[config.mk]
export PLATFORM = ihp-sg13g2
export DESIGN_NAME = dot_product_engine
export DESIGN_NICKNAME = d
export VERILOG_FILES = /design/src/rtl/dpe_pkg.sv /design/src/rtl/dpe_adder_tree.sv /design/src/rtl/dot_product_engine.sv
export SDC_FILE = /design/constraint.sdc
export NUM_CORES = 2
export LEC_CHECK = 0
export BUFFER_PORTS_ARGS = -buffer_cell sg13g2_buf_4
export CAP_MARGIN = 20
export CORE_ASPECT_RATIO = 1.2
export CORE_MARGIN = 18
export CORE_UTILIZATION = 35
export DETAILED_ROUTE_END_ITERATION = 8
export SLEW_MARGIN = 0
export SYNTH_ARGS = -nofsm -noshare
export SYNTH_HDL_FRONTEND = slang
export SYNTH_SLANG_ARGS = --single-unit
[constraint.sdc]
create_clock -name clk -period 3.85 [get_ports clk]
set_input_delay 0.5775 -clock clk [delete_from_list [all_inputs] [get_ports clk]]
set_output_delay 0.5775 -clock clk [all_outputs]
set_load 0.02 [all_outputs]
[src/rtl/dpe_pkg.sv]
// ============================================================================
// dpe_pkg : shared sizing helpers for the dot-product engine
// Revision: 1.0
// ============================================================================
`default_nettype none

package dpe_pkg;

  function automatic int clog2(input int value);
    int r;
    r = 0;
    while ((1 << r) < value) r++;
    return r;
  endfunction

  function automatic int calc_ow(input int dw, input int lanes, input int max_beats);
    return 2 * dw + clog2(lanes) + clog2(max_beats) + 1;
  endfunction

  // Lane 0 occupies the most significant slice of a packed lane vector.
  function automatic int lane_lsb(input int k, input int width, input int lanes);
    return (lanes - 1 - k) * width;
  endfunction

endpackage

`default_nettype wire

[src/rtl/dpe_adder_tree.sv]
// ============================================================================
// dpe_adder_tree : registered pairwise reduction with valid/last/mode sideband
// Revision: 1.0
// ============================================================================
`default_nettype none

module dpe_adder_tree
  import dpe_pkg::*;
#(
  parameter int LANES = 32,
  parameter int WIDTH = 8,
  localparam int SW = WIDTH + clog2(LANES)
) (
  input  logic                   clk,
  input  logic                   rst,
  input  logic                   valid_i,
  input  logic                   last_i,
  input  logic                   mode_i,
  input  logic [LANES*WIDTH-1:0] data_i,
  output logic                   valid_o,
  output logic                   last_o,
  output logic                   mode_o,
  output logic [SW-1:0]          sum_o
);

  localparam int LVLS = clog2(LANES);

  // Heap layout: node n sums children 2n and 2n+1, leaves sit at LANES+k, so
  // every level pairs adjacent lanes. Leaves are pre-extended to the full
  // result width, which keeps each level's sum exact for either mode.
  logic [SW-1:0]   node_w [1:2*LANES-1];
  logic [LVLS-1:0] vld_q;
  logic [LVLS-1:0] lst_q;
  logic [LVLS-1:0] mod_q;

  genvar k, n;
  generate
    for (k = 0; k < LANES; k++) begin : g_leaf
      localparam int LSB = lane_lsb(k, WIDTH, LANES);
      assign node_w[LANES+k] = {{LVLS{mode_i & data_i[LSB+WIDTH-1]}}, data_i[LSB +: WIDTH]};
    end

    for (n = 1; n < LANES; n++) begin : g_node
      logic [SW-1:0] sum_q;
      always_ff @(posedge clk) begin
        if (rst) sum_q <= '0;
        else     sum_q <= node_w[2*n] + node_w[2*n+1];
      end
      assign node_w[n] = sum_q;
    end
  endgenerate

  always_ff @(posedge clk) begin
    if (rst) begin
      vld_q <= '0;
      lst_q <= '0;
      mod_q <= '0;
    end else begin
      vld_q[0] <= valid_i;
      lst_q[0] <= last_i;
      mod_q[0] <= mode_i;
      for (int s = 1; s < LVLS; s++) begin
        vld_q[s] <= vld_q[s-1];
        lst_q[s] <= lst_q[s-1];
        mod_q[s] <= mod_q[s-1];
      end
    end
  end

  assign sum_o   = node_w[1];
  assign valid_o = vld_q[LVLS-1];
  assign last_o  = lst_q[LVLS-1];
  assign mode_o  = mod_q[LVLS-1];

endmodule

`default_nettype wire

[src/rtl/dot_product_engine.sv]
// ============================================================================
// dot_product_engine : pipelined multi-beat integer dot product with overflow flag
// Revision: 1.0
// ============================================================================
`default_nettype none

module dot_product_engine
  import dpe_pkg::*;
#(
  parameter int LANES     = 32,
  parameter int DW        = 4,
  parameter int MAX_BEATS = 4,
  localparam int OW = calc_ow(DW, LANES, MAX_BEATS)
) (
  input  logic                clk,
  input  logic                rst,
  input  logic                in_valid,
  input  logic                in_last,
  input  logic                signed_mode,
  input  logic [LANES*DW-1:0] I,
  input  logic                weight_valid,
  input  logic [LANES*DW-1:0] W,
  output logic                out_valid,
  output logic [OW-1:0]       OUT,
  output logic                out_ovf
);

  localparam int PW = 2 * DW;
  localparam int TW = PW + clog2(LANES);
  localparam int CW = clog2(MAX_BEATS) + 2;
  localparam logic [CW-1:0] CNT_MAX = CW'(MAX_BEATS + 1);
  localparam logic [CW-1:0] OVF_LIM = CW'(MAX_BEATS);

  logic [LANES*DW-1:0] wbank_q, w_eff;
  logic [LANES*PW-1:0] prod_d, prod_q;
  logic                p_valid_q, p_last_q, p_mode_q;
  logic                t_valid, t_last, t_mode;
  logic [TW-1:0]       t_sum;
  logic [OW-1:0]       part_ext, acc_d, acc_q;
  logic [CW-1:0]       cnt_d, cnt_q;
  logic                fresh_d, fresh_q, fire_q;
  logic                out_valid_q, out_ovf_q;
  logic [OW-1:0]       out_q;

  // A weight load in the same cycle as a beat is used by that beat directly.
  assign w_eff = weight_valid ? W : wbank_q;

  genvar k;
  generate
    for (k = 0; k < LANES; k++) begin : g_lane
      localparam int IL = lane_lsb(k, DW, LANES);
      localparam int PL = lane_lsb(k, PW, LANES);
      logic [PW-1:0] a_ext, b_ext;
      assign a_ext = {{DW{signed_mode & I[IL+DW-1]}}, I[IL +: DW]};
      assign b_ext = {{DW{signed_mode & w_eff[IL+DW-1]}}, w_eff[IL +: DW]};
      assign prod_d[PL +: PW] = a_ext * b_ext;
    end
  endgenerate

  always_ff @(posedge clk) begin
    if (rst) begin
      wbank_q   <= '0;
      prod_q    <= '0;
      p_valid_q <= 1'b0;
      p_last_q  <= 1'b0;
      p_mode_q  <= 1'b0;
    end else begin
      if (weight_valid) wbank_q <= W;
      prod_q    <= prod_d;
      p_valid_q <= in_valid;
      p_last_q  <= in_valid & in_last;
      p_mode_q  <= signed_mode;
    end
  end

  dpe_adder_tree #(
    .LANES (LANES),
    .WIDTH (PW)
  ) u_tree (
    .clk     (clk),
    .rst     (rst),
    .valid_i (p_valid_q),
    .last_i  (p_last_q),
    .mode_i  (p_mode_q),
    .data_i  (prod_q),
    .valid_o (t_valid),
    .last_o  (t_last),
    .mode_o  (t_mode),
    .sum_o   (t_sum)
  );

  assign part_ext = {{(OW-TW){t_mode & t_sum[TW-1]}}, t_sum};

  // fresh_q marks that the next beat opens a new vector.
  always_comb begin
    acc_d   = acc_q;
    cnt_d   = cnt_q;
    fresh_d = fresh_q;
    if (t_valid) begin
      fresh_d = t_last;
      if (fresh_q) begin
        acc_d = part_ext;
        cnt_d = CW'(1);
      end else begin
        acc_d = acc_q + part_ext;
        cnt_d = (cnt_q == CNT_MAX) ? cnt_q : cnt_q + CW'(1);
      end
    end
  end

  always_ff @(posedge clk) begin
    if (rst) begin
      acc_q       <= '0;
      cnt_q       <= '0;
      fresh_q     <= 1'b1;
      fire_q      <= 1'b0;
      out_valid_q <= 1'b0;
      out_q       <= '0;
      out_ovf_q   <= 1'b0;
    end else begin
      acc_q       <= acc_d;
      cnt_q       <= cnt_d;
      fresh_q     <= fresh_d;
      fire_q      <= t_valid & t_last;
      out_valid_q <= fire_q;
      out_q       <= fire_q ? acc_q : '0;
      out_ovf_q   <= fire_q & (cnt_q > OVF_LIM);
    end
  end

  assign out_valid = out_valid_q;
  assign OUT       = out_q;
  assign out_ovf   = out_ovf_q;

endmodule

`default_nettype wire

* After elaboration in Yosys (flattened, before gate mapping)
Index checks and enable logic that the tools add are counted.
** Word-level totals
- RAM bits :: 0
- Bits of input ports :: 262
- Output and inout bits :: 18
- Register bits after elaboration :: 845
- ROM bits :: 0
- Memories :: 0
- Bits in latches :: 0
- Logic and storage cells :: 221
** Operators by class
- Bitwise operators :: 101
- Order comparisons :: 1
- Shift operators :: 0
- Div/mod/pow operators :: 0
- Equality and inequality tests :: 2
- Multiply operators :: 32
- Add/sub/neg operators :: 33
- Multiplexer cells :: 4
- Reductions and logical operators :: 2
** Operators with widths (number)
- 5-bit by 5-bit multiplier with 8-bit output :: 32
- 13-bit adder :: 15
- 9-bit by 9-bit adder with 10-bit output :: 16
- 128-bit 2-to-1 mux :: 1
- 1-bit bitwise AND :: 100
- 16-bit adder :: 1
- 16-bit 2-to-1 mux :: 1
- 4-bit 2-to-1 mux :: 2
- 4-bit by 1-bit adder with 4-bit output (second input constant) :: 1
- 4-bit by 3-bit == test with 1-bit output (second input constant) :: 1
- 4-bit by 3-bit > comparator with 1-bit output (second input constant) :: 1
- 2-bit inequality test (second input constant) :: 1
- 2-bit AND reduction :: 1
- 2-bit OR reduction :: 1
- 1-bit inverter :: 1

* Logic depth before layout (Yosys ltp)
- Depth after elaboration :: 3
- Gate-level depth with buffers :: 18
- Depth with buffers taken out :: 10

* Cells and area by module
A second synthesis with hierarchy kept.
** Second synthesis, totals
- Cells, all modules :: 9427
- Area, all modules :: 124366.3 um^2
** By module, submodules not included
- dot_product_engine :: area each 84074.8 um^2, seq. area each 20918.2 um^2, instances 1, cells an instance 6776
- dpe_adder_tree :: area each 40291.5 um^2, seq. area each 17342.0 um^2, instances 1, cells an instance 2651

* Worst setup path before layout
OpenSTA, ideal clock, no wires.
- Path type :: input to register
- Start point :: input weight_valid
- End point :: register prod_q[231]
- Arrival :: 2.361 ns
- Path slack :: 1.367 ns
- Setup time :: 0.122 ns
- Cell stages on the path :: 16
- Path buffers :: 6
- Data required time :: 3.728 ns
- Cells stage by stage :: buf_16 buf_16 buf_4 mux2_1 buf_4 a221oi_1 buf_4 or4_1 nand3_1 or4_1 buf_1 nor2_2 a21oi_1 or3_1 nand4_1 mux2_1
** Between the ends
- Word-level cells in the longest chain between the ends :: 3
** RTL lines
- from (decl) :: line dot_product_engine.sv:21 : input logic weight_valid,
- 128-bit 2-to-1 mux *
- 1-bit bitwise AND :: line dot_product_engine.sv:55 : assign b_ext = {{DW{signed_mode & w_eff[IL+DW-1]}}, w_eff[IL +: DW]};
- 5-bit by 5-bit multiplier with 8-bit output * :: line dot_product_engine.sv:56 : assign prod_d[PL +: PW] = a_ext * b_ext;
- to (signal assigned) :: line dot_product_engine.sv:69 : prod_q <= prod_d;
- to (decl) :: line dot_product_engine.sv:35 : logic [LANES*PW-1:0] prod_d, prod_q;
Mark *: on every way between the ends. The rest lies on a longest branch, timed or not.
A chain may end at the register's enable or synchronous reset.

* Worst setup path after layout
- Start point :: input weight_valid
- End point :: register prod_q[15]
The elaborated chain is that of the path after synthesis.

==> impl_metrics.tcl <==
set metrics [dict create \
    wl_per_cell_um 24.0 \
    cap_violations 0 \
    violations "fanout limit" \
    cts_tree "built" \
    synth.area.top_cells "dfrbpq_1 28%, xnor2_1 8.6%, nand2_1 6.1%, buf_1 6.1%, nor2_1 5.9%" \
    place.port_buffers 279 \
    viasPerCell 6.10 \
    drtIter0Drc 3747 \
    hold_end "u_tree.lst_q[2]" \
    clkSinkCount 781 \
    antenna_left 0 \
    die_area_um2 433000 \
    antenna_found_initial 2 \
    holdCritStartpoint "u_tree.lst_q[1]" \
    yosysSeqAreaShare 0.283 \
    postCtsSetupBuffers 0 \
    grt_overflow_total 0 \
    drv_fanout 1 \
    tapCellCount 0 \
    synthesis.area_um2 135000 \
    synth.distinct_cells 39 \
    via_count 66600 \
    ctsHoldBuffers 0 \
    placed_cell_area_um2 135000 \
    cts-htree-levels 4 \
    tightestPinTransition_ns 0.773 \
    synth_warnings 1 \
    syn-instance-count 10700 \
    slew_headroom 0.692 \
    routed_wl_um 263000 \
    std_cell_rows 180 \
    min_path_cells 1 \
    cts_resized 0 \
    synth_top_area_frac 0.283 \
    r2r_setup_slack_ns 1.27 \
    die_h_um 717 \
    first_pass_iters 5 \
    hpwlAfterDp_um 212000 \
    r2r-start "acc_q[1]" \
    io_pins 280 \
    fin_skew_ns 0.0179 \
    power.leakage_nw 15900 \
    synth_top_flop_cell "dfrbpq_1" \
    ys_ff_latch 781 \
    worstPathRequired_ns 4.10 \
    timing.critical_path.from_type "input pin" \
    initial_core_util 0.351 \
    postSynthAreaPerCell_um2 12.6 \
    grt_util_all_layers 0.0760 \
    rsz0062_at_grt "false" \
    cp_max_fo 8 \
    fin_crit_sh 0.773 \
    outcome "finished with violations" \
    slew_viol_final 0 \
    fin_nets 11200 \
    cts_made_buffers 115 \
    grt_pass1_wl_um 409000 \
    yosysTopAreaCell "dfrbpq_1" \
    r2r-end "acc_q[14]" \
    hold_violations 0 \
    place.gp.congestion 0.503 \
    grt_max_degree 17 \
    drive_above_1_share 0.0485 \
    cellPowerDensity_nw_per_um2 186 \
    fp.coreArea_um2 386000 \
    vdd.ir_drop.worst_mv 12.4 \
    hold_path_class "reg -> reg" \
    r2r_cells 10 \
    setup_tns_ns 0 \
    crit_arrival_ns 3.23 \
    cts.clk_slew.worst_paths_ns 0.02 \
    drc 0 \
    cts-root-buf "buf_16" \
    cts_buffer_depth 3 \
    crit_type "in -> reg" \
    first_global_vias 63900 \
    clk_latency_ns 0.39 \
    diodes 0 \
    area.growth.synth_to_final_pct 4.32 \
    fmax_ghz 0.336 \
    endpoint_kind "register" \
    stdcell_area_um2 141000 \
    die_w_um 604 \
    min_period_ns 2.98 \
    finalSetupViolCount 0 \
]
-- cells in the mapped netlist, types with 187 or more instances --
library cell and count:
inv_1 325, nand2_1 1135, nor2_1 1093, a21oi_1 654, nor2b_1 187, nand2b_1 218
mux2_1 188, nand4_1 211, or2_1 198, xnor2_1 799, nand3_1 388, a221oi_1 232
buf_1 1130, xor2_1 291, buf_2 286, dfrbpq_1 781, o21ai_1 861, and2_1 444
nor3_1 253, a21o_1 198
-- cell families (layout without fill, tap and decap cells) --
group / Yosys count / count (layout) / synth area share
other: 1 / 781 / 0.0000536
and+or+nand+nor: 4600 / 4600 / 0.296
AOI/OAI and AO/OA: 2113 / 2113 / 0.159
muxes: 188 / 188 / 0.0252
xor gates and xnor gates: 1090 / 1090 / 0.117
buffers and inverters: 1935 / 1371 / 0.120
DFF: 781 / 781 / 0.283
-- routing by layer --
metal   vias up  GRT usage  share of wire  wire length, um
Metal5        -          0       0.000088               23
Metal4        8    0.00135          0.033             8580
Metal3     1376      0.119           0.43           112000
Metal2    29700      0.189           0.54           142000
Metal1    35500          -              -                -
-- power breakdown --
group | internal [mW] | total (mW) | switching, mW
registers | 12.4 | 13.0 | 0.656
clock network | 4.87 | 7.50 | 2.61
logic | 2.43 | 5.70 | 3.26
-- registers in the layout, summed over array words and instances (netlist names) --
register and flops:
u_tree.sum_o 13, wbank_q 128, fresh_q 1, acc_q 16, prod_q 256, u_tree.vld_q 5
p_last_q 1, p_mode_q 1, cnt_q 4, u_tree.g_node.sum_q 326, fire_q 1, out_ovf 1
OUT 16, u_tree.lst_q 5, out_valid 1, p_valid_q 1, u_tree.mod_q 5
-- metrics by stage --
stage / cells / setup slack, ns / utilization / total power [mW] / hold WS (ns)
after global placement: 10800 / 0.581 / 0.351 / 18.8 / 0.248
after CTS: 10900 / 1.06 / 0.366 / 26.4 / 0.165
after global routing: 10900 / 0.814 / 0.366 / 27.5 / 0.141
after detailed placement: 10800 / 0.529 / 0.351 / 18.8 / 0.248
after floorplan: 11500 / 1.37 / - / 17.9 / 0.246
final: 10900 / 0.875 / 0.366 / 26.2 / 0.256
-- critical path: stages --
cell      delay (ns)
buf_4           0.17
buf_8           0.14
buf_1           0.28
buf_1           0.27
mux2_1          0.19
buf_2           0.14
buf_1           0.11
o21ai_1         0.07
or4_1           0.24
nor4_1          0.29
nor4_2          0.13
nor4_1          0.18
a221oi_1        0.12
a22oi_1         0.13
nand3_1         0.10
a21oi_1         0.08
-- area by class of cell --
type / instances / area [um2]
fill: 25200 / 245000
tie: 781 / 5670
inverter: 326 / 1780
timing repair buffer: 915 / 8790
multi-input combinational: 7991 / 80900
sequential: 781 / 38300
clock buffer: 130 / 5880
-- cell usage in the layout (no fill, tap or decap), types with 211 or more instances in the layout --
cell	instances
a21oi_1	654
a221oi_1	232
and2_1	444
buf_1	601
buf_4	284
dfrbpq_1	781
inv_1	325
nand2_1	1135
nand2b_1	218
nand3_1	388
nand4_1	211
nor2_1	1093
nor3_1	253
o21ai_1	861
tiehi	781
xnor2_1	799
xor2_1	291
-- how the worst max path moves through the flow --
stage / from / to / slack, ns / depth (start not counted)
floorplan: weight_valid / prod_q[231] / 1.37 / 16
global placement: weight_valid / prod_q[15] / 0.58 / 16
detailed placement: weight_valid / prod_q[15] / 0.53 / 16
CTS: weight_valid / prod_q[15] / 1.06 / 16
global route: weight_valid / prod_q[15] / 0.81 / 16
finish: weight_valid / prod_q[15] / 0.87 / 16
(Power assumes the default switching activity.)
